The PDK used here is ASAP7 with modified .lib files: the timing, capacitance and power values were changed, while the .lef, .gds and wire RC files are unchanged. All results below are for the modified .lib, and differ from what the original PDK gives.

$ cat src/rtl/sar_pkg.sv
// sar_pkg: shared types, default sizes and the SAR trial-code step.
// Used by sar_bit_engine and sar_adc_ctrl_mc.
package sar_pkg;

    typedef enum logic [1:0] {IDLE, SAMPLE, CONVERT, DONE} state_t;

    localparam int NOB_DEF      = 10;
    localparam int CHANNELS_DEF = 4;

    // Resolve bit idx from the comparator, then raise the next trial bit.
    function automatic logic [31:0] next_code(input logic [31:0] code, input int idx, input logic comp);
        logic [31:0] c;
        c = code;
        if (!comp) c[idx] = 1'b0;
        if (idx > 0) c[idx-1] = 1'b1;
        return c;
    endfunction

endpackage

$ cat src/rtl/sar_adc_ctrl_mc_if.sv
// sar_adc_ctrl_mc_if: controller bus (consumer handshake plus analog front-end).
// master: start, ch_sel, scan_en, comp_out out; sample, mux_ch, dac_code,
//         busy, digital_out, ch_out, EOC in.  slave: the mirror image.
interface sar_adc_ctrl_mc_if #(
    parameter int NOB  = 10,
    parameter int CH_W = 2
);
    logic            start;
    logic [CH_W-1:0] ch_sel;
    logic            scan_en;
    logic            comp_out;
    logic            sample;
    logic [CH_W-1:0] mux_ch;
    logic [NOB-1:0]  dac_code;
    logic            busy;
    logic [NOB-1:0]  digital_out;
    logic [CH_W-1:0] ch_out;
    logic            EOC;

    modport master (
        output start, ch_sel, scan_en, comp_out,
        input  sample, mux_ch, dac_code, busy, digital_out, ch_out, EOC
    );

    modport slave (
        input  start, ch_sel, scan_en, comp_out,
        output sample, mux_ch, dac_code, busy, digital_out, ch_out, EOC
    );

endinterface

$ cat src/rtl/sar_bit_engine.sv
// sar_bit_engine: NOB-bit successive-approximation register with bit index.
// Ports: clk, rst (async active-low), load (start at MSB trial), step (resolve
// current bit with comp), clr (zero the code), comp; code (DAC trial code),
// nxt (code after a step), last (current bit is the LSB).
module sar_bit_engine
    import sar_pkg::*;
#(
    parameter int NOB = NOB_DEF
) (
    input  logic           clk,
    input  logic           rst,
    input  logic           load,
    input  logic           step,
    input  logic           clr,
    input  logic           comp,
    output logic [NOB-1:0] code,
    output logic [NOB-1:0] nxt,
    output logic           last
);

    localparam int IW = $clog2(NOB);
    localparam logic [NOB-1:0] MSB  = NOB'(1) << (NOB - 1);
    localparam logic [IW-1:0]  ITOP = IW'(NOB - 1);

    logic [NOB-1:0] code_q, code_d;
    logic [IW-1:0]  idx_q, idx_d;

    always_comb begin
        nxt    = NOB'(next_code(32'(code_q), int'(idx_q), comp));
        code_d = load ? MSB : clr ? '0 : step ? nxt : code_q;
        idx_d  = (load || clr) ? ITOP : (step && idx_q != '0) ? idx_q - 1'b1 : idx_q;
    end

    always_ff @(posedge clk or negedge rst) begin
        if (!rst) begin
            code_q <= '0;
            idx_q  <= ITOP;
        end else begin
            code_q <= code_d;
            idx_q  <= idx_d;
        end
    end

    assign code = code_q;
    assign last = (idx_q == '0);

endmodule

$ cat src/rtl/sar_adc_ctrl_mc.sv
// sar_adc_ctrl_mc: multi-channel SAR ADC controller with start/busy/EOC
// handshake, programmable sampling phase and optional auto-scan.
// Ports: clk, rst (async active-low), bus (sar_adc_ctrl_mc_if.slave).
// Build option: SAR_SETTLE_EN stretches each bit slot to 1+SETTLE_CYC cycles.
module sar_adc_ctrl_mc
    import sar_pkg::*;
#(
    parameter int NOB        = NOB_DEF,
    parameter int CHANNELS   = CHANNELS_DEF,
    parameter int CH_W       = (CHANNELS > 1) ? $clog2(CHANNELS) : 1,
    parameter int SAMPLE_CYC = 2,
    parameter int SETTLE_CYC = 1
) (
    input  logic             clk,
    input  logic             rst,
    sar_adc_ctrl_mc_if.slave bus
);

`ifdef SAR_SETTLE_EN
    localparam int SLOT_LAST = SETTLE_CYC;
`else
    localparam int SLOT_LAST = 0;
`endif
    localparam int SC_W = $clog2(SAMPLE_CYC + 1);
    localparam int SL_W = $clog2(SETTLE_CYC + 2);
    localparam logic [SC_W-1:0] SC_LAST = SC_W'(SAMPLE_CYC - 1);
    localparam logic [SL_W-1:0] SL_LAST = SL_W'(SLOT_LAST);
    localparam logic [CH_W-1:0] CH_MAX  = CH_W'(CHANNELS - 1);

    state_t          state_q, state_d;
    logic            sample_q, sample_d;
    logic            busy_q, busy_d;
    logic            eoc_q, eoc_d;
    logic [CH_W-1:0] ch_q, ch_d;
    logic [CH_W-1:0] ch_out_q, ch_out_d;
    logic [NOB-1:0]  dout_q, dout_d;
    logic [SC_W-1:0] cnt_q, cnt_d;
    logic [SL_W-1:0] scnt_q, scnt_d;
    logic            load, step, clr, last;
    logic [NOB-1:0]  code, nxt;
    logic [CH_W-1:0] ch_clamp, ch_next;

    sar_bit_engine #(.NOB(NOB)) u_eng (
        .clk  (clk),
        .rst  (rst),
        .load (load),
        .step (step),
        .clr  (clr),
        .comp (bus.comp_out),
        .code (code),
        .nxt  (nxt),
        .last (last)
    );

    always_comb begin
        ch_clamp = (int'(bus.ch_sel) >= CHANNELS) ? CH_MAX : bus.ch_sel;
        ch_next  = (ch_q >= CH_MAX) ? '0 : ch_q + 1'b1;
        state_d  = state_q;
        sample_d = sample_q;
        busy_d   = busy_q;
        eoc_d    = 1'b0;
        ch_d     = ch_q;
        ch_out_d = ch_out_q;
        dout_d   = dout_q;
        cnt_d    = cnt_q;
        scnt_d   = scnt_q;
        load     = 1'b0;
        step     = 1'b0;
        clr      = 1'b0;
        case (state_q)
            IDLE: if (bus.start) begin
                state_d  = SAMPLE;
                sample_d = 1'b1;
                busy_d   = 1'b1;
                ch_d     = ch_clamp;
                cnt_d    = '0;
            end
            SAMPLE: if (cnt_q == SC_LAST) begin
                state_d  = CONVERT;
                sample_d = 1'b0;
                load     = 1'b1;
                scnt_d   = '0;
            end else begin
                cnt_d = cnt_q + 1'b1;
            end
            // comp_out matters only on the last edge of each bit slot
            CONVERT: if (scnt_q == SL_LAST) begin
                step   = 1'b1;
                scnt_d = '0;
                if (last) begin
                    state_d  = DONE;
                    dout_d   = nxt;
                    ch_out_d = ch_q;
                    eoc_d    = 1'b1;
                end
            end else begin
                scnt_d = scnt_q + 1'b1;
            end
            DONE: if (bus.scan_en) begin
                state_d  = SAMPLE;
                sample_d = 1'b1;
                ch_d     = ch_next;
                cnt_d    = '0;
            end else begin
                state_d = IDLE;
                busy_d  = 1'b0;
                clr     = 1'b1;
            end
            default: state_d = IDLE;
        endcase
    end

    always_ff @(posedge clk or negedge rst) begin
        if (!rst) begin
            state_q  <= IDLE;
            sample_q <= 1'b0;
            busy_q   <= 1'b0;
            eoc_q    <= 1'b0;
            ch_q     <= '0;
            ch_out_q <= '0;
            dout_q   <= '0;
            cnt_q    <= '0;
            scnt_q   <= '0;
        end else begin
            state_q  <= state_d;
            sample_q <= sample_d;
            busy_q   <= busy_d;
            eoc_q    <= eoc_d;
            ch_q     <= ch_d;
            ch_out_q <= ch_out_d;
            dout_q   <= dout_d;
            cnt_q    <= cnt_d;
            scnt_q   <= scnt_d;
        end
    end

    assign bus.sample      = sample_q;
    assign bus.mux_ch      = ch_q;
    assign bus.dac_code    = code;
    assign bus.busy        = busy_q;
    assign bus.digital_out = dout_q;
    assign bus.ch_out      = ch_out_q;
    assign bus.EOC         = eoc_q;

endmodule

$ cat src/flat_wrapper.sv
// flat-port wrapper written by rule: the top's interface ports become plain ports
module sar_adc_ctrl_mc_flat import sar_pkg::*;
#(
    parameter int NOB        = NOB_DEF,
    parameter int CHANNELS   = CHANNELS_DEF,
    parameter int CH_W       = (CHANNELS > 1) ? $clog2(CHANNELS) : 1,
    parameter int SAMPLE_CYC = 2,
    parameter int SETTLE_CYC = 1
)
  (clk, rst, bus_start, bus_ch_sel, bus_scan_en, bus_comp_out, bus_sample, bus_mux_ch, bus_dac_code, bus_busy, bus_digital_out, bus_ch_out, bus_EOC);
  sar_adc_ctrl_mc_if #(.NOB(NOB), .CH_W(CH_W)) bus_i ();
  input  logic clk;
  input  logic rst;
  input wire logic [$bits(bus_i.start)-1:0] bus_start;
  input wire logic [$bits(bus_i.ch_sel)-1:0] bus_ch_sel;
  input wire logic [$bits(bus_i.scan_en)-1:0] bus_scan_en;
  input wire logic [$bits(bus_i.comp_out)-1:0] bus_comp_out;
  output wire logic [$bits(bus_i.sample)-1:0] bus_sample;
  output wire logic [$bits(bus_i.mux_ch)-1:0] bus_mux_ch;
  output wire logic [$bits(bus_i.dac_code)-1:0] bus_dac_code;
  output wire logic [$bits(bus_i.busy)-1:0] bus_busy;
  output wire logic [$bits(bus_i.digital_out)-1:0] bus_digital_out;
  output wire logic [$bits(bus_i.ch_out)-1:0] bus_ch_out;
  output wire logic [$bits(bus_i.EOC)-1:0] bus_EOC;
  assign bus_i.start = bus_start;
  assign bus_i.ch_sel = bus_ch_sel;
  assign bus_i.scan_en = bus_scan_en;
  assign bus_i.comp_out = bus_comp_out;
  assign bus_sample = bus_i.sample;
  assign bus_mux_ch = bus_i.mux_ch;
  assign bus_dac_code = bus_i.dac_code;
  assign bus_busy = bus_i.busy;
  assign bus_digital_out = bus_i.digital_out;
  assign bus_ch_out = bus_i.ch_out;
  assign bus_EOC = bus_i.EOC;
  sar_adc_ctrl_mc #(.NOB(NOB), .CHANNELS(CHANNELS), .CH_W(CH_W), .SAMPLE_CYC(SAMPLE_CYC), .SETTLE_CYC(SETTLE_CYC)) u_core (.clk(clk), .rst(rst), .bus(bus_i));
endmodule
$ cat config.mk
export PLATFORM = asap7
export DESIGN_NAME = sar_adc_ctrl_mc_flat
export DESIGN_NICKNAME = d
export VERILOG_FILES = /design/src/rtl/sar_pkg.sv /design/src/rtl/sar_adc_ctrl_mc_if.sv /design/src/rtl/sar_bit_engine.sv /design/src/rtl/sar_adc_ctrl_mc.sv /design/src/flat_wrapper.sv
export SDC_FILE = /design/constraint.sdc
export NUM_CORES = 1
export LEC_CHECK = 0
export ABC_CLOCK_PERIOD_IN_PS = 313
export BC_NLDM_LIB_FILES = /design/modified/asap7sc7p5t_AO_RVT_FF_nldm_211120.lib /design/modified/asap7sc7p5t_INVBUF_RVT_FF_nldm_220122.lib /design/modified/asap7sc7p5t_OA_RVT_FF_nldm_211120.lib /design/modified/asap7sc7p5t_SIMPLE_RVT_FF_nldm_211120.lib /design/modified/asap7sc7p5t_SEQ_RVT_FF_nldm_220123.lib
export BUFFER_PORTS_ARGS = -buffer_cell BUFx2_ASAP7_75t_R
export CAP_MARGIN = 5
export CORE_ASPECT_RATIO = 1.25
export CORE_UTILIZATION = 45
export CORNER = BC
export DETAILED_ROUTE_END_ITERATION = 12
export GPL_TIMING_DRIVEN = 0
export PLACE_DENSITY = 0.69
export SKIP_CTS_REPAIR_TIMING = 1
export SYNTH_ARGS = -nofsm -noshare
export SYNTH_HDL_FRONTEND = slang
export SYNTH_HIERARCHICAL = 1
export SYNTH_MINIMUM_KEEP_SIZE = 0
export SYNTH_SLANG_ARGS = --single-unit
$ cat constraint.sdc
# times in ps, capacitances in fF
create_clock -name clk -period 313 [get_ports clk]
set_clock_uncertainty 5 [all_clocks]
set_input_delay 15.65 -clock clk [delete_from_list [all_inputs] [get_ports clk]]
set_output_delay 15.65 -clock clk [all_outputs]
set_load 1 [all_outputs]
$ cat asap7_excerpts/config.mk
# Some lines of asap7/config.mk
# A value set with ?= is a default, which the design's own settings replace.
export DONT_USE_CELLS          = *x1p*_ASAP7* *xp*_ASAP7*
export DONT_USE_CELLS          += SDF* ICG*
export IO_PLACER_H             ?= M4
export IO_PLACER_V             ?= M5
export PLACE_DENSITY ?= 0.60
export MIN_ROUTING_LAYER       ?= M2
export MIN_CLK_ROUTING_LAYER   ?= M4
export MAX_ROUTING_LAYER       ?= M7
$ cat asap7_excerpts/tech.lef
# Some lines of asap7/lef/asap7_tech_1x_201209.lef
LAYER M2
  TYPE ROUTING ;
  DIRECTION HORIZONTAL ;
  WIDTH 0.018 ;
  PITCH 0.045 0.036 ;
END M2
LAYER M3
  TYPE ROUTING ;
  DIRECTION VERTICAL ;
  PITCH 0.036 ;
  WIDTH 0.018 ;
END M3
LAYER M4
  TYPE ROUTING ;
  DIRECTION HORIZONTAL ;
  PITCH 0.048 ;
  WIDTH 0.024 ;
END M4
LAYER M5
  TYPE ROUTING ;
  DIRECTION VERTICAL ;
  PITCH 0.048 ;
  WIDTH 0.024 ;
END M5
LAYER M6
  TYPE ROUTING ;
  DIRECTION HORIZONTAL ;
  PITCH 0.064 ;
  WIDTH 0.032 ;
END M6
LAYER M7
  TYPE ROUTING ;
  DIRECTION VERTICAL ;
  PITCH 0.064 ;
  WIDTH 0.032 ;
  TYPE ROUTING ;
  DIRECTION VERTICAL ;
END M7
# Some lines of asap7/lef/asap7sc7p5t_28_R_1x_220121a.lef
SITE asap7sc7p5t
  CLASS CORE ;
  SIZE 0.054 BY 0.270 ;
END asap7sc7p5t
$ cat asap7_excerpts/setRC.tcl
# Some lines of asap7/setRC.tcl
# Resistance in kohm and capacitance in fF, per um of wire. Final timing uses extracted values instead.
set_layer_rc -layer M2 -resistance 4.62311E-02 -capacitance 1.84542E-01
set_layer_rc -layer M3 -resistance 3.63251E-02 -capacitance 1.53955E-01
set_layer_rc -layer M4 -resistance 2.03083E-02 -capacitance 1.89434E-01
set_layer_rc -layer M5 -resistance 1.93005E-02 -capacitance 1.71593E-01
set_layer_rc -layer M6 -resistance 1.18619E-02 -capacitance 1.76146E-01
set_layer_rc -layer M7 -resistance 1.25311E-02 -capacitance 1.47030E-01
set_wire_rc -signal -resistance 3.23151E-02 -capacitance 1.73323E-01
set_wire_rc -clock -resistance 5.13971E-02 -capacitance 1.44549E-01
$ cat asap7_excerpts/modified/cells.lib
/* modified .lib: these are not the original PDK's values */
/* Excerpt of the modified library that the flow read. Cells: for some kinds of gate, the type with
   the most instances after synthesis (run 1). It also covers part of the worst setup path after
   layout (run 1). Some of that path's arcs have their delay table, with only the index points near
   the path's slews and loads. Where several tables fit an arc's edges, the slowest sets its delay;
   tables that set no delay on this path are left out. Further tables are examples, with their first
   few index points only. Units and nominal conditions, the same in each file, are given once. Other
   cells, attributes and tables are omitted. */
/* /design/modified/asap7sc7p5t_AO_RVT_FF_nldm_211120.lib (modified) */
library (asap7sc7p5t_AO_RVT_FF_nldm_211120) {
  delay_model : table_lookup;
  capacitive_load_unit (1,ff);
  leakage_power_unit : "1pW";
  time_unit : "1ps";
  voltage_unit : "1V";
  nom_voltage : 0.77;
  lu_table_template (delay_template_7x7_x1) {
    variable_1 : input_net_transition;
    variable_2 : total_output_net_capacitance;
  }
  power_lut_template (power_template_7x7_x1) {
    variable_1 : input_transition_time;
    variable_2 : total_output_net_capacitance;
  }
  cell (AO21x1_ASAP7_75t_R) {
    area : 0.08748;
    leakage_power () {
      value : 202.577;
    }
    pin (Y) {
      direction : output;
      function : "(A1 * A2) + (B)";
      timing () {
        related_pin : "B";
        timing_sense : positive_unate;
        timing_type : combinational;
        when : "(!A1 * A2)";
        cell_fall (delay_template_7x7_x1) {
          index_1 ("10, 20, 40");
          index_2 ("0.72, 1.44");
          values ( \
            "18.3548, 20.8454", \
            "20.7358, 23.2511", \
            "24.4125, 27.0239" \
          );
        }
      }
      internal_power () {
        related_pin : "B";
        when : "(!A1 * !A2)";
        rise_power (power_template_7x7_x1) {
          index_1 ("5, 10, 20");
          index_2 ("0.72, 1.44");
          values ( \
            "0.120826, 0.12651", \
            "0.115025, 0.119702", \
            "0.111628, 0.115867" \
          );
        }
      }
    }
    pin (A1) {
      direction : input;
      capacitance : 0.489806;
      rise_capacitance : 0.489806;
      fall_capacitance : 0.483162;
    }
    pin (A2) {
      direction : input;
      capacitance : 0.500997;
      rise_capacitance : 0.500997;
      fall_capacitance : 0.500861;
    }
    pin (B) {
      direction : input;
      capacitance : 0.501226;
      rise_capacitance : 0.495186;
      fall_capacitance : 0.501226;
    }
  }
}
/* /design/modified/asap7sc7p5t_INVBUF_RVT_FF_nldm_220122.lib (modified) */
library (asap7sc7p5t_INVBUF_RVT_FF_nldm_211120) {
  lu_table_template (delay_template_7x7_x1) {
    variable_1 : input_net_transition;
    variable_2 : total_output_net_capacitance;
  }
  power_lut_template (power_template_7x7_x1) {
    variable_1 : input_transition_time;
    variable_2 : total_output_net_capacitance;
  }
  cell (BUFx2_ASAP7_75t_R) {
    area : 0.0729;
    pin (Y) {
      direction : output;
      function : "A";
      timing () {
        related_pin : "A";
        timing_sense : positive_unate;
        timing_type : combinational;
        cell_rise (delay_template_7x7_x1) {
          index_1 ("20, 40, 80");
          index_2 ("5.76, 11.52");
          values ( \
            "42.2881, 56.2516", \
            "49.1233, 63.22", \
            "58.1476, 72.1399" \
          );
        }
      }
    }
    pin (A) {
      direction : input;
      capacitance : 0.484715;
      rise_capacitance : 0.484715;
      fall_capacitance : 0.484433;
    }
  }
  cell (BUFx6f_ASAP7_75t_R) {
    area : 0.1458;
    leakage_power () {
      value : 328.772;
    }
    pin (Y) {
      direction : output;
      function : "A";
    }
    pin (A) {
      direction : input;
      capacitance : 1.11985;
      rise_capacitance : 1.11985;
      fall_capacitance : 1.11688;
    }
  }
  cell (INVx1_ASAP7_75t_R) {
    area : 0.04374;
    leakage_power () {
      value : 71.1033;
    }
    pin (Y) {
      direction : output;
      function : "!A";
      timing () {
        related_pin : "A";
        timing_sense : negative_unate;
        timing_type : combinational;
        cell_rise (delay_template_7x7_x1) {
          index_1 ("5, 10, 20, 40");
          index_2 ("0.72, 1.44");
          values ( \
            "6.58952, 9.09509", \
            "8.46473, 11.2287", \
            "11.1185, 14.7899", \
            "14.8257, 19.6943" \
          );
        }
      }
      internal_power () {
        related_pin : "A";
        rise_power (power_template_7x7_x1) {
          index_1 ("5, 10, 20");
          index_2 ("0.72, 1.44, 2.88");
          values ( \
            "0.0952295, 0.0980776, 0.100415", \
            "0.0916897, 0.0934038, 0.0951386", \
            "0.0929262, 0.093596, 0.0941547" \
          );
        }
      }
    }
    pin (A) {
      direction : input;
      capacitance : 0.69739;
      rise_capacitance : 0.697352;
      fall_capacitance : 0.69739;
    }
  }
}
/* /design/modified/asap7sc7p5t_OA_RVT_FF_nldm_211120.lib (modified) */
library (asap7sc7p5t_OA_RVT_FF_nldm_211120) {
  lu_table_template (delay_template_7x7_x1) {
    variable_1 : input_net_transition;
    variable_2 : total_output_net_capacitance;
  }
  cell (OA21x2_ASAP7_75t_R) {
    area : 0.10206;
    leakage_power () {
      value : 242.706;
    }
    pin (Y) {
      direction : output;
      function : "(A1 * B) + (A2 * B)";
      timing () {
        related_pin : "A1";
        timing_sense : positive_unate;
        timing_type : combinational;
        cell_rise (delay_template_7x7_x1) {
          index_1 ("5, 10, 20");
          index_2 ("1.44, 2.88, 5.76");
          values ( \
            "20.1985, 23.4666, 29.0646", \
            "22.0859, 25.3548, 30.9484", \
            "25.7044, 28.9396, 34.5219" \
          );
        }
      }
    }
    pin (A1) {
      direction : input;
      capacitance : 0.643091;
      rise_capacitance : 0.634525;
      fall_capacitance : 0.643091;
    }
    pin (A2) {
      direction : input;
      capacitance : 0.67443;
      rise_capacitance : 0.67443;
      fall_capacitance : 0.674358;
    }
    pin (B) {
      direction : input;
      capacitance : 0.661774;
      rise_capacitance : 0.661774;
      fall_capacitance : 0.654422;
    }
  }
}
/* /design/modified/asap7sc7p5t_SIMPLE_RVT_FF_nldm_211120.lib (modified) */
library (asap7sc7p5t_SIMPLE_RVT_FF_nldm_250407) {
  lu_table_template (delay_template_7x7) {
    variable_1 : input_net_transition;
    variable_2 : total_output_net_capacitance;
  }
  cell (AND2x2_ASAP7_75t_R) {
    area : 0.08748;
    cell_leakage_power : 191.918;
    leakage_power () {
      value : 191.918;
    }
    pin (Y) {
      direction : output;
      function : "(A * B)";
      timing () {
        related_pin : "A";
        timing_sense : positive_unate;
        timing_type : combinational;
        cell_rise (delay_template_7x7) {
          index_1 ("5, 10");
          index_2 ("1.44, 2.88, 5.76");
          values ( \
            "16.2724, 19.0587, 23.8651", \
            "17.3585, 20.1422, 24.9423" \
          );
        }
      }
    }
    pin (A) {
      direction : input;
      capacitance : 0.395869;
      rise_capacitance : 0.395869;
      fall_capacitance : 0.387965;
    }
    pin (B) {
      direction : input;
      capacitance : 0.403908;
      rise_capacitance : 0.403297;
      fall_capacitance : 0.403908;
    }
  }
  cell (NAND2x1_ASAP7_75t_R) {
    area : 0.08748;
    cell_leakage_power : 184.017;
    leakage_power () {
      value : 184.017;
    }
    pin (Y) {
      direction : output;
      function : "(!A) + (!B)";
      timing () {
        related_pin : "A";
        timing_sense : negative_unate;
        timing_type : combinational;
        cell_rise (delay_template_7x7) {
          index_1 ("5, 10");
          index_2 ("0.72, 1.44, 2.88");
          values ( \
            "12.1753, 15.3188, 21.4294", \
            "14.7485, 17.9109, 24.0631" \
          );
        }
      }
    }
    pin (A) {
      direction : input;
      capacitance : 0.960292;
      rise_capacitance : 0.960292;
      fall_capacitance : 0.930326;
    }
    pin (B) {
      direction : input;
      capacitance : 0.961689;
      rise_capacitance : 0.960257;
      fall_capacitance : 0.961689;
    }
  }
  cell (NOR2x1_ASAP7_75t_R) {
    area : 0.08748;
    cell_leakage_power : 61.9284;
    leakage_power () {
      value : 61.9284;
    }
    pin (Y) {
      direction : output;
      function : "(!A * !B)";
      timing () {
        related_pin : "A";
        timing_sense : negative_unate;
        timing_type : combinational;
        cell_rise (delay_template_7x7) {
          index_1 ("5, 10, 20");
          index_2 ("0.72, 1.44");
          values ( \
            "8.58054, 10.9695", \
            "10.1218, 12.587", \
            "12.1074, 15.0466" \
          );
        }
      }
    }
    pin (A) {
      direction : input;
      capacitance : 0.81708;
      rise_capacitance : 0.789563;
      fall_capacitance : 0.81708;
    }
    pin (B) {
      direction : input;
      capacitance : 0.828143;
      rise_capacitance : 0.828143;
      fall_capacitance : 0.826673;
    }
  }
  cell (OR2x2_ASAP7_75t_R) {
    area : 0.08748;
    cell_leakage_power : 206.122;
    leakage_power () {
      value : 206.122;
    }
    pin (Y) {
      direction : output;
      function : "(A) + (B)";
    }
    pin (A) {
      direction : input;
      capacitance : 0.419107;
      rise_capacitance : 0.409903;
      fall_capacitance : 0.419107;
    }
    pin (B) {
      direction : input;
      capacitance : 0.417591;
      rise_capacitance : 0.417591;
      fall_capacitance : 0.417174;
    }
  }
  cell (OR3x1_ASAP7_75t_R) {
    area : 0.08748;
    pin (Y) {
      direction : output;
      function : "(A) + (B) + (C)";
      timing () {
        related_pin : "A";
        timing_sense : positive_unate;
        timing_type : combinational;
        cell_rise (delay_template_7x7) {
          index_1 ("40, 80");
          index_2 ("0.72, 1.44");
          values ( \
            "21.3374, 24.2532", \
            "25.0947, 28.1198" \
          );
        }
      }
    }
    pin (A) {
      direction : input;
      capacitance : 0.477197;
      rise_capacitance : 0.477197;
      fall_capacitance : 0.476301;
    }
    pin (B) {
      direction : input;
      capacitance : 0.447627;
      rise_capacitance : 0.439066;
      fall_capacitance : 0.447627;
    }
    pin (C) {
      direction : input;
      capacitance : 0.471776;
      rise_capacitance : 0.462209;
      fall_capacitance : 0.471776;
    }
  }
  cell (TIEHIx1_ASAP7_75t_R) {
    area : 0.04374;
    cell_leakage_power : 1.25403;
    leakage_power () {
      value : 1.25403;
    }
    pin (H) {
      direction : output;
      function : "1";
    }
  }
}
/* /design/modified/asap7sc7p5t_SEQ_RVT_FF_nldm_220123.lib (modified) */
library (asap7sc7p5t_SEQ_RVT_FF_nldm_220123) {
  lu_table_template (delay_template_7x7) {
    variable_1 : input_net_transition;
    variable_2 : total_output_net_capacitance;
  }
  power_lut_template (passive_power_template_7x1) {
    variable_1 : input_transition_time;
  }
  cell (DFFASRHQNx1_ASAP7_75t_R) {
    area : 0.37908;
    leakage_power () {
      value : 383.249;
    }
    pin (QN) {
      direction : output;
      function : "IQN";
      timing () {
        related_pin : "CLK";
        timing_sense : non_unate;
        timing_type : rising_edge;
        cell_rise (delay_template_7x7) {
          index_1 ("40, 80");
          index_2 ("1.44, 2.88, 5.76");
          values ( \
            "59.8222, 66.9974, 78.9017", \
            "66.1568, 73.3276, 85.2246" \
          );
        }
      }
    }
    pin (CLK) {
      direction : input;
      capacitance : 0.472963;
      rise_capacitance : 0.472963;
      fall_capacitance : 0.472781;
      internal_power () {
        when : "(!D * !RESETN * !SETN * !QN)";
        rise_power (passive_power_template_7x1) {
          index_1 ("5, 10");
          values ( \
            "0.2676, 0.263728" \
          );
        }
      }
    }
    pin (D) {
      direction : input;
      capacitance : 0.586023;
      rise_capacitance : 0.586023;
      fall_capacitance : 0.58328;
    }
    pin (RESETN) {
      direction : input;
      capacitance : 0.754734;
      rise_capacitance : 0.754734;
      fall_capacitance : 0.752285;
    }
    pin (SETN) {
      direction : input;
      capacitance : 1.09459;
      rise_capacitance : 1.09238;
      fall_capacitance : 1.09459;
    }
    ff (IQN,IQNN) {
      clear : "!SETN";
      clocked_on : "CLK";
      next_state : "!D";
      preset : "!RESETN";
    }
  }
}
The following results are with the modified .lib, not the original.
# The excerpt's cells in the synthesized netlist (run 1)

Instances and area:

| library cell     | count | area (µm²) |
|---|---|---|
| INVx1            | 43    | 1.881 |
| DFFASRHQNx1      | 37    | 14.026 |
| AO21x1           | 24    | 2.100 |
| OA21x2           | 18    | 1.837 |
| AND2x2           | 17    | 1.487 |
| NAND2x1          | 11    | 0.962 |
| BUFx6f           | 8     | 1.166 |
| NOR2x1           | 8     | 0.700 |
| BUFx2            | 6     | 0.437 |
| OR2x2            | 5     | 0.437 |
| OR3x1            | 5     | 0.437 |
| TIEHIx1          | 2     | 0.087 |
| other types (21) | 53    | 6.415 |
| all cells        | 237   | 31.974 |

# Slew, load and delay along the final worst setup path (run 1)

Loads are pin plus wire capacitance. Wire resistance can move a delay away from a plain table lookup.

Path type: flip-flop to flip-flop
Launch clock arrival: 69.9 ps

Arc by arc:

| library cell | timing arc | edge in and out | input wire delay (ps) | input slew (ps) | fanout | load capacitance (fF) | cell delay (ps) |
|---|---|---|---|---|---|---|---|
| DFFASRHQNx1  | CLK->QN    | rise->rise      | 0.0                   | 43.9            | 5      | 3.83                  | 71.3 |
| BUFx2        | A->Y       | rise->rise      | 0.4                   | 41.6            | 10     | 6.98                  | 52.1 |
| OR3x1        | A->Y       | rise->rise      | 0.4                   | 44.9            | 1      | 1.00                  | 22.9 |
| INVx1        | A->Y       | rise->fall      | 0.1                   | 12.4            | 4      | 3.11                  | 16.0 |
| OR2x2        | A->Y       | fall->fall      | 0.2                   | 23.4            | 1      | 0.51                  | 25.9 |
| BUFx2        | A->Y       | fall->fall      | 0.0                   | 8.1             | 7      | 5.88                  | 36.5 |
| AO21x1       | B->Y       | fall->fall      | 0.9                   | 33.3            | 1      | 0.49                  | 22.3 |
| AO221x1      | C->Y       | fall->fall      | 0.0                   | 7.8             | 1      | 0.74                  | 24.7 |
| INVx1        | A->Y       | fall->rise      | 0.1                   | 10.3            | 1      | 0.66                  | 8.3 |

Arrival time: 352.2 ps
Data required time: 362.4 ps
Slack: 10.2 ps

The following results are with the modified .lib, not the original.
==> flow_metrics.py, run 1 <==
metrics = {
    "worst_setup_path": {
        "worst_ep_arrival_time_ps": 352,
        "worstSetupPathType": "flip-flop to flip-flop",
        "r2r_slack_ps": 10,
        "critPathMaxStageDelay_ps": 71,
        "cp-start-kind": "flip-flop",
        "r2r_end": "u_core/u_eng/code[1]",
        "endpoint_kind": "flip-flop",
        "reg2reg_from": "u_core/state_q[0]",
        "crit_chain": "BUFx2 > OR3x1 > INVx1 > OR2x2 > BUFx2 > AO21x1 > AO221x1 > INVx1",
        "required_ps": 362,
        "reg2regPathDepth": 8,
        "slowest_stage": "DFFASRHQNx1",
        "path_max_fanout": 10,
    },
    "detailed_routing": {
        "ant_nets": 0,
        "wl_per_cell_um": 1.481,
        "dr_wl_m4_um": 42,
        "wl_m3_um": 293,
        "drt-vias-per-instance": 5.944,
        "dr.pass1.iters": 2,
        "vias": 2348,
        "wl_m2_um": 226,
        "drc_errors": 0,
        "drt_wl_total_um": 585,
        "drtIter0Drc": 72,
    },
    "power_and_ir_drop": {
        "peakVddDrop_mv": 4.442,
        "power.density_nw_per_um2": 17970,
        "leakage_nw": 38.13,
    },
    "cells_and_area": {
        "final_util_pct": 57.60,
        "nNetsFinal": 333,
        "nFillCells": 391,
        "layout_commonest_cell": "BUFx2",
        "drive_above_1_share_pct": 38.84,
        "syn2layout_area_growth_pct": 24.12,
        "design_area_um2": 39.69,
        "final_cell_mix": "BUFx2 (54), INVx1 (42), DFFASRHQNx1 (37), TIEHIx1 (37), AO21x1 (24)",
        "multi_input_area_um2": 14.16,
        "antenna_cells": 0,
        "final-seq-area_um2": 14.03,
        "fin_cells": 395,
    },
    "grt": {
        "grtUsageTotal_pct": 6.784,
        "grt_pass1_vias": 2095,
        "grt_max_degree": 38,
        "grt_pass1_wl_um": 962,
        "grt_overflow": 0,
    },
    "floorplanning": {
        "die_w_um": 9.539,
        "die-area_um2": 109.0,
        "ioPinCount": 34,
        "start_util_pct": 46.40,
        "chipHeight_um": 11.42,
        "coreArea_um2": 68.91,
        "std_cell_rows": 34,
    },
    "timing": {
        "fin_crit_ps": 302.8,
        "worstMarginPinSlew_ps": 201.8,
        "report.final.hold_viol_count": 0,
        "slew_headroom_pct": 36.94,
        "rsz0062_at_grt": "false",
        "setup_viol": 0,
        "fin_tns_setup_ps": 0,
        "hold_ws_ps": 1.719,
        "min_period_over_period_pct": 96.73,
        "maxSlewViolCount": 0,
        "max_freq_ghz": 3.303,
    },
    "clock_network": {
        "clk_pin_slew_ps": 44,
        "clockBufferDepth": 2,
        "cts_tree": "built",
        "clock-sinks": 37,
        "clk_latency_ps": 70,
        "clock-root-buffer": "BUFx2",
        "h-tree-depth": 2,
        "cts_buffers": 5,
    },
    "run_status": {
        "status": "finished clean",
    },
    "synthesis": {
        "synth_top_area_share_pct": 43.87,
        "synthDistinctLibCells": 33,
        "yosys-top-cells-area": "DFFASRHQNx1 (44%), AO21x1 (6.6%), INVx1 (5.9%)",
        "synth-seq-cells": 37,
        "yosysWarnings": 34,
        "yosysSeqAreaShare_pct": 43.87,
        "mappedNetlistArea_um2": 31.97,
        "synth_area_per_cell_um2": 0.1349,
        "netlist_instances": 237,
        "yosys.area.top_type": "DFFASRHQNx1",
    },
    "placed_design": {
        "gp_congestion": 0.5365,
        "dp_cells": 373,
        "place_area_um2": 37.89,
        "dp_hpwl_um": 439.2,
        "port_buffers": 33,
    },
    "job": {
        "maxCapViolations": 0,
    },
    "worst_hold_path": {
        "hold_class": "input pin to asynchronous set/reset pin",
    },
}
==> routing by layer <==
metal / track usage (%) / part of all wire [%] / vias up
M1: - / - / 930
M5: 2.116 / 3.8 / 0
M6: 0 / 0 / 0
M2: 15.31 / 39 / 1265
M3: 13.74 / 50 / 128
M7: 0 / 0 / -
M4: 2.027 / 7.2 / 25
==> per-stage QoR <==
stage	power (mW)	setup WS [ps]
floorplan	0.5362	10.49
global placement	0.6132	-4.724
detailed placement	0.6162	-7.155
CTS	0.6941	-17.19
global route	0.7485	5.924
finish	0.7131	10.24
==> flip-flops by register name, summed over array words and instances (netlist names) <==
name,cells
u_core/bus.busy,1
u_core/bus.digital_out,10
u_core/bus.mux_ch,2
u_core/cnt_q,2
u_core/scnt_q,2
u_core/bus.sample,1
u_core/u_eng/idx_q,4
u_core/u_eng/code,10
u_core/state_q,2
u_core/bus.ch_out,2
u_core/bus.EOC,1
==> Yosys cell counts <==
cell type,n
OAI21x1,6
AND3x1,7
OR3x1,5
AO221x1,3
INVx1,43
DFFASRHQNx1,37
OR3x2,3
AND2x2,17
AND4x2,1
TIEHIx1,2
OR3x4,1
INVx3,1
AND4x1,4
OA211x2,6
BUFx6f,8
OR4x1,1
AOI221x1,4
AOI22x1,3
OR5x2,1
INVx2,1
OR2x2,5
OA22x2,1
AO22x1,2
OA21x2,18
BUFx2,6
AO21x2,1
OAI22x1,1
AO21x1,24
NOR2x1,8
AO32x1,4
INVx4,1
AOI211x1,1
NAND2x1,11
==> how the worst max path moves through the flow <==
stage                           endpoint                   from  slack (ps)
finish              u_core/u_eng/code[1]      u_core/state_q[0]          10
global route        u_core/u_eng/code[1]      u_core/state_q[0]           6
CTS                 u_core/bus.ch_out[0]  u_core/u_eng/idx_q[0]         -17
detailed placement  u_core/bus.ch_out[0]  u_core/u_eng/idx_q[0]          -7
global placement    u_core/bus.ch_out[0]  u_core/u_eng/idx_q[0]          -5
floorplan           u_core/bus.ch_out[0]  u_core/u_eng/idx_q[0]          10
==> area by class of cell <==
cell class / instances / share of cell area (%)
Multi-Input combinational cell: 138 / 35.67
Sequential cell: 37 / 35.34
Inverter: 46 / 5.327
Tie cell: 37 / 4.078
Buffer: 14 / 4.225
Clock buffer: 7 / 1.396
Clock inverter: 1 / 0.1837
Tap cell: 68 / 4.996
Timing Repair Buffer: 47 / 8.780
==> where the power goes <==
group,total (mW),internal [mW],switching [mW]
sequential,0.217,0.180,0.0374
clock,0.0797,0.0229,0.0569
combinational,0.416,0.193,0.223
total,0.713,0.395,0.318
==> logic make-up after synthesis <==
kind of cell	after synthesis	share of synthesized area, %
buffers and inverters	60	11.58
DFF	37	43.87
and+or+nand+nor	64	18.24
other	2	0.2736
AOI/OAI and AO/OA	74	26.04
==> worst max-delay path, delay by kind of cell (launching register included) <==
| family | cells | cell delay [ps] |
|---|---|---|
| DFF | 1 | 71 |
| and+or+nand+nor | 2 | 49 |
| buffers and inverters | 4 | 113 |
| AOI/OAI and AO/OA | 2 | 47 |
Note: power is estimated with default switching activity, not from simulation.
==> run 2: changes to the inputs <==
- ABC_AREA: not set -> 1
The following results are with the modified .lib, not the original.
==> run 2 against run 1 <==
Compared with the run above:
- die area is 4.7% higher
- fmax rose by 2.4%
- critical path depth grew 2
- design area up 4.2%
- combinational power rose by 10%
- count of clock-buffer cells in the layout is the same
- critical endpoint is now u_core/u_eng/code[6]
- area after synthesis grew 5.9%
- power is 8.1% higher
- wire length down 11%
- worst hold slack improved by 2.0 ps
==> flow_metrics.py, run 2 <==
metrics = {
    "detailed_routing": {
        "dr_wl_m4_um": 17,
        "vias": 2160,
        "wl_m2_um": 202,
        "wl_per_cell_um": 1.228,
        "drt-vias-per-instance": 5.070,
        "routed.top_layer": "M5",
        "dr.pass1.iters": 3,
        "wl_m3_um": 284,
        "drtIter0Drc": 19,
        "ant_nets": 0,
        "drt_wl_total_um": 523,
        "drc_errors": 0,
    },
    "worst_setup_path": {
        "cp-start-kind": "flip-flop",
        "worst_ep_arrival_time_ps": 342,
        "path_max_fanout": 10,
        "worstSetupPathType": "flip-flop to flip-flop",
        "reg2regPathDepth": 10,
        "required_ps": 360,
        "endpoint_kind": "flip-flop",
    },
    "synthesis": {
        "yosys.area.top_type": "DFFASRHQNx1",
        "synthFlopType": "DFFASRHQNx1",
        "synth_top_area_share_pct": 41.43,
        "synth_area_per_cell_um2": 0.1263,
        "yosysWarnings": 34,
        "netlist_instances": 268,
        "yosysSeqAreaShare_pct": 41.43,
        "mappedNetlistArea_um2": 33.86,
        "synth_most_common_cell": "INVx1",
        "synthDistinctLibCells": 22,
        "synth_common_cells": "INVx1 (68), NOR2x1 (41), DFFASRHQNx1 (37)",
        "synth-seq-cells": 37,
        "synthArstFlopShare_pct": 100.0,
        "yosys-top-cells-area": "DFFASRHQNx1 (41%), AOI21x1 (12%), NOR2x1 (11%)",
    },
    "power_and_ir_drop": {
        "p_total_mw": 0.7712,
        "power.density_nw_per_um2": 18660,
        "peakVddDrop_mv": 3.708,
        "leakage_nw": 41.38,
    },
    "grt": {
        "grtUsageTotal_pct": 6.106,
        "grt_overflow": 0,
        "grt_max_degree": 38,
        "grt_pass1_wl_um": 911,
        "grt_pass1_vias": 2146,
    },
    "timing": {
        "slew_headroom_pct": 36.13,
        "min_period_over_period_pct": 94.48,
        "fin_crit_ps": 295.7,
        "report.final.hold_viol_count": 0,
        "worstMarginPinSlew_ps": 204.4,
        "maxSlewViolCount": 0,
        "max_freq_ghz": 3.382,
        "fin_tns_setup_ps": 0,
        "setup_viol": 0,
        "rsz0062_at_grt": "false",
    },
    "cells_and_area": {
        "layout_commonest_cell": "INVx1",
        "final_util_pct": 56.64,
        "syn2layout_area_growth_pct": 22.09,
        "final-seq-area_um2": 14.03,
        "antenna_cells": 0,
        "nNetsFinal": 363,
        "drive_above_1_share_pct": 26.69,
        "fin_cells": 426,
        "final_cell_mix": "INVx1 (68), BUFx2 (52), NOR2x1 (41)",
        "multi_input_area_um2": 15.19,
        "nFillCells": 433,
    },
    "floorplanning": {
        "coreArea_um2": 72.97,
        "die-area_um2": 114.1,
        "die_w_um": 9.757,
        "start_util_pct": 46.39,
        "chipHeight_um": 11.70,
        "std_cell_rows": 35,
        "ioPinCount": 34,
    },
    "job": {
        "maxCapViolations": 0,
    },
    "clock_network": {
        "cts_tree": "built",
        "clock-root-buffer": "BUFx2",
        "cts_buffers": 5,
        "clk_latency_ps": 69,
        "clk_pin_slew_ps": 41,
        "clockBufferDepth": 2,
        "h-tree-depth": 2,
        "clock-sinks": 37,
    },
    "run_status": {
        "status": "finished clean",
    },
    "worst_hold_path": {
        "hold_class": "input pin to asynchronous set/reset pin",
    },
    "placed_design": {
        "dp_cells": 406,
        "port_buffers": 33,
        "gp_congestion": 0.5080,
        "dp_hpwl_um": 418,
    },
}
run 2: cell types whose count changed after synthesis, sizes merged, moves of 8 or more:
cell,before,now
AO21,25,2
AOI21,0,36
INV,46,74
NOR2,8,46
OA21,18,1
OAI21,6,14
OR3,9,0
run 2: final cells by class:
cell class	instances	area share (%)
Multi-Input combinational cell	147	36.75
Tap cell	70	4.938
Buffer	8	2.963
Timing Repair Buffer	46	8.113
Tie cell	37	3.915
Inverter	74	8.042
Sequential cell	37	33.93
Clock buffer	7	1.340
run 2: worst max-delay path: stages (launching register included):
cell         delay, ps
DFFASRHQNx1         55
BUFx3               38
INVx1               17
NOR2x1              22
INVx1               19
NOR2x1              18
NOR2x1              24
AND2x2              21
BUFx6f              29
NAND2x1             17
OAI21x1             10
run 2: final timing paths:
kind                                   startpoint               endpoint  slack [ps]
worst max-delay path            u_core/state_q[1]   u_core/u_eng/code[6]          17
worst min-delay path                          rst   u_core/u_eng/code[3]           4
worst max register to register  u_core/state_q[1]   u_core/u_eng/code[6]          17
worst min register to register    u_core/cnt_q[1]        u_core/cnt_q[1]          42
max in group asynchronous                     rst  u_core/u_eng/idx_q[3]         215
min in group clk                        bus_start        u_core/cnt_q[0]          10
run 2: metrics by stage:
step / cell area (um^2) / worst slack [ps] / hold slack [ps]
final: 41.33 / 17.27 / 3.670
after global routing: 41.33 / 4.053 / 3.941
after CTS: 40.39 / 16.50 / -44.66
after detailed placement: 39.83 / 24.63 / 34.85
after global placement: 39.83 / 27.56 / 34.45
after floorplan: 35.39 / 41.82 / -21.07
run 2: report_power, final:
part	leakage (nW)	internal [mW]	switching, mW
clock	0.438	0.0215	0.0527
combinational	32.4	0.175	0.283
sequential	8.50	0.198	0.0409
total	41.4	0.394	0.377
run 2: routing by layer:
| metal | vias to the layer above | global-route usage (%) |
|---|---|---|
| M5 | 0 | 2.336 |
| M2 | 1147 | 11.96 |
| M1 | 925 | - |
| M7 | - | 0 |
| M4 | 28 | 1.506 |
| M6 | 0 | 0 |
| M3 | 60 | 13.78 |
run 2: cell families (layout without fill, tap and decap cells):
group | Yosys count | in the layout | share of synthesized area, %
AO/OA/AOI/OAI | 56 | 56 | 19.60
AND/OR/NAND/NOR | 91 | 91 | 25.28
other | 2 | 37 | 0.2584
flip-flops | 37 | 37 | 41.43
buffers and inverters | 82 | 135 | 13.44
==> run 3: changes to the inputs <==
- ABC_CLOCK_PERIOD_IN_PS: 313 -> 240
- clock period: 313 -> 240 ps (I/O delays scaled with it)
The following results are with the modified .lib, not the original.
==> run 3 against run 2 <==
Compared with the run above:
- the flow now finishes with violations (negative hold slack, negative setup slack)
- count of clock-buffer cells in the layout unchanged
- critical path depth decreased by 2
- utilization up 5.7 points
- via count rose by 6.9%
- worst hold slack lost 5.3 ps
- combinational power grew 63%
- design area up 10%
- final cell count grew 4.5%
- power is 51% higher
- worst setup slack worse by 40 ps
==> flow_metrics.py, run 3 (synthesis results as in run 2) <==
metrics = {
    "run_status": {
        "status": "complete, but fails checks",
        "violations": "negative hold slack, negative setup slack",
    },
    "detailed_routing": {
        "ant_nets": 0,
        "drc_errors": 0,
        "drtIter0Drc": 17,
        "dr.pass1.iters": 2,
        "drt-vias-per-instance": 5.189,
        "drt_wl_total_um": 572,
        "wl_per_cell_um": 1.285,
        "vias": 2309,
    },
    "floorplanning": {
        "coreArea_um2": 72.97,
        "die_w_um": 9.757,
        "chipHeight_um": 11.70,
        "die-area_um2": 114.1,
        "std_cell_rows": 35,
        "ioPinCount": 34,
        "start_util_pct": 46.39,
    },
    "clock_network": {
        "clock-sinks": 37,
        "cts_buffers": 5,
        "clock-root-buffer": "BUFx2",
        "clk_latency_ps": 69,
        "clockBufferDepth": 2,
        "h-tree-depth": 2,
        "clk_pin_slew_ps": 42,
        "cts_tree": "built",
    },
    "worst_setup_path": {
        "worst_ep_arrival_time_ps": 312,
        "path_max_fanout": 9,
        "cp-start-kind": "flip-flop",
        "r2r_slack_ps": -23,
        "reg2reg_from": "u_core/u_eng/idx_q[0]",
        "worstSetupPathType": "flip-flop to flip-flop",
        "endpoint": "u_core/bus.digital_out[1]",
        "endpoint_kind": "flip-flop",
        "r2r_end": "u_core/bus.digital_out[1]",
        "reg2regPathDepth": 8,
        "startpoint": "u_core/u_eng/idx_q[0]",
        "required_ps": 289,
    },
    "timing": {
        "worstMarginPinSlew_ps": 214.4,
        "min_period_over_period_pct": 109.4,
        "rsz0062_at_grt": "true",
        "fin_crit_ps": 262.5,
        "hold_ws_ps": -1.641,
        "fin_tns_setup_ps": -310.6,
        "max_freq_ghz": 3.810,
        "setup_slack_ps": -22.50,
        "setup_viol": 23,
        "slew_headroom_pct": 33.00,
        "maxSlewViolCount": 0,
        "report.final.hold_viol_count": 2,
    },
    "cells_and_area": {
        "fin_cells": 445,
        "syn2layout_area_growth_pct": 34.32,
        "drive_above_1_share_pct": 36.53,
        "final_cell_mix": "INVx1 (65), BUFx2 (48), DFFASRHQNx1 (37), TIEHIx1 (37), AOI21x1 (36)",
        "antenna_cells": 0,
        "nFillCells": 433,
        "nNetsFinal": 381,
        "layout_commonest_cell": "INVx1",
    },
    "placed_design": {
        "gp_congestion": 0.5313,
        "dp_hpwl_um": 412.7,
        "port_buffers": 33,
        "dp_cells": 406,
    },
    "grt": {
        "grtUsageTotal_pct": 6.098,
        "grt_overflow": 0,
        "grtUsagem3_pct": 12.74,
        "grt.busiest_layer": "M2",
        "grt_pass1_wl_um": 915,
        "grt_max_degree": 38,
        "use_m2_pct": 12.91,
        "grt_use_m4_pct": 1.576,
        "grt_pass1_vias": 2077,
    },
    "power_and_ir_drop": {
        "leakage_nw": 49.18,
        "power.density_nw_per_um2": 25520,
        "peakVddDrop_mv": 4.829,
    },
    "worst_hold_path": {
        "hold_class": "input pin to asynchronous set/reset pin",
    },
    "job": {
        "maxCapViolations": 0,
    },
}
-- run 3: critical path, stage by stage, from the launching register on --
cell,delay (ps)
DFFASRHQNx1,58
BUFx6f,32
AND2x4,23
AND2x4,19
AND3x1,23
BUFx6f,31
BUFx6f,30
NOR2x1,12
AOI21x1,12
-- run 3: per-layer routing --
metal,wire length [um],vias to the layer above
M4,23,29
M5,27,0
M3,301,77
M7,0,-
M1,-,961
M2,220,1242
M6,0,0
-- run 3: worst min-delay path by stage --
stage	from	endpoint	cells after the start
2_1_floorplan	rst	u_core/u_eng/idx_q[0]	0
3_3_place_gp	bus_ch_sel[0]	u_core/bus.mux_ch[0]	3
3_5_place_dp	bus_ch_sel[0]	u_core/bus.mux_ch[0]	3
4_1_cts	bus_ch_sel[0]	u_core/bus.mux_ch[0]	3
5_1_grt	rst	u_core/u_eng/code[0]	2
6_report	rst	u_core/u_eng/code[0]	2
-- run 3: stage by stage --
step,utilization (%),total power [mW],worst slack (ps),area [um^2]
6_report,62.32,1.161,-22.50,45.48
5_1_grt,62.32,1.224,-27.66,45.48
4_1_cts,56.88,1.055,-37.07,41.51
3_5_place_dp,55.98,0.9502,-26.56,40.85
3_3_place_gp,55.98,0.9460,-25.73,40.85
2_1_floorplan,-,0.8529,-9.857,36.41
-- run 3: cell type report --
type                            count  area, um^2  area share (%)
Tap cell                           70       2.041           4.489
Inverter                           74       3.397           7.470
Clock buffer                        7      0.5978           1.315
Sequential cell                    37       14.03           30.84
Timing Repair Buffer               64       5.613           12.34
Clock inverter                      1     0.05832          0.1282
Buffer                              8       1.400           3.078
Tie cell                           37       1.618           3.559
Multi-Input combinational cell    147       16.72           36.77
-- run 3: power by group --
| part | total (mW) | switching, mW | internal (mW) | leakage [nW] |
|---|---|---|---|---|
| clock network | 0.104 | 0.0718 | 0.0322 | 0.564 |
| registers | 0.309 | 0.0510 | 0.258 | 8.50 |
| logic | 0.748 | 0.438 | 0.309 | 40.1 |
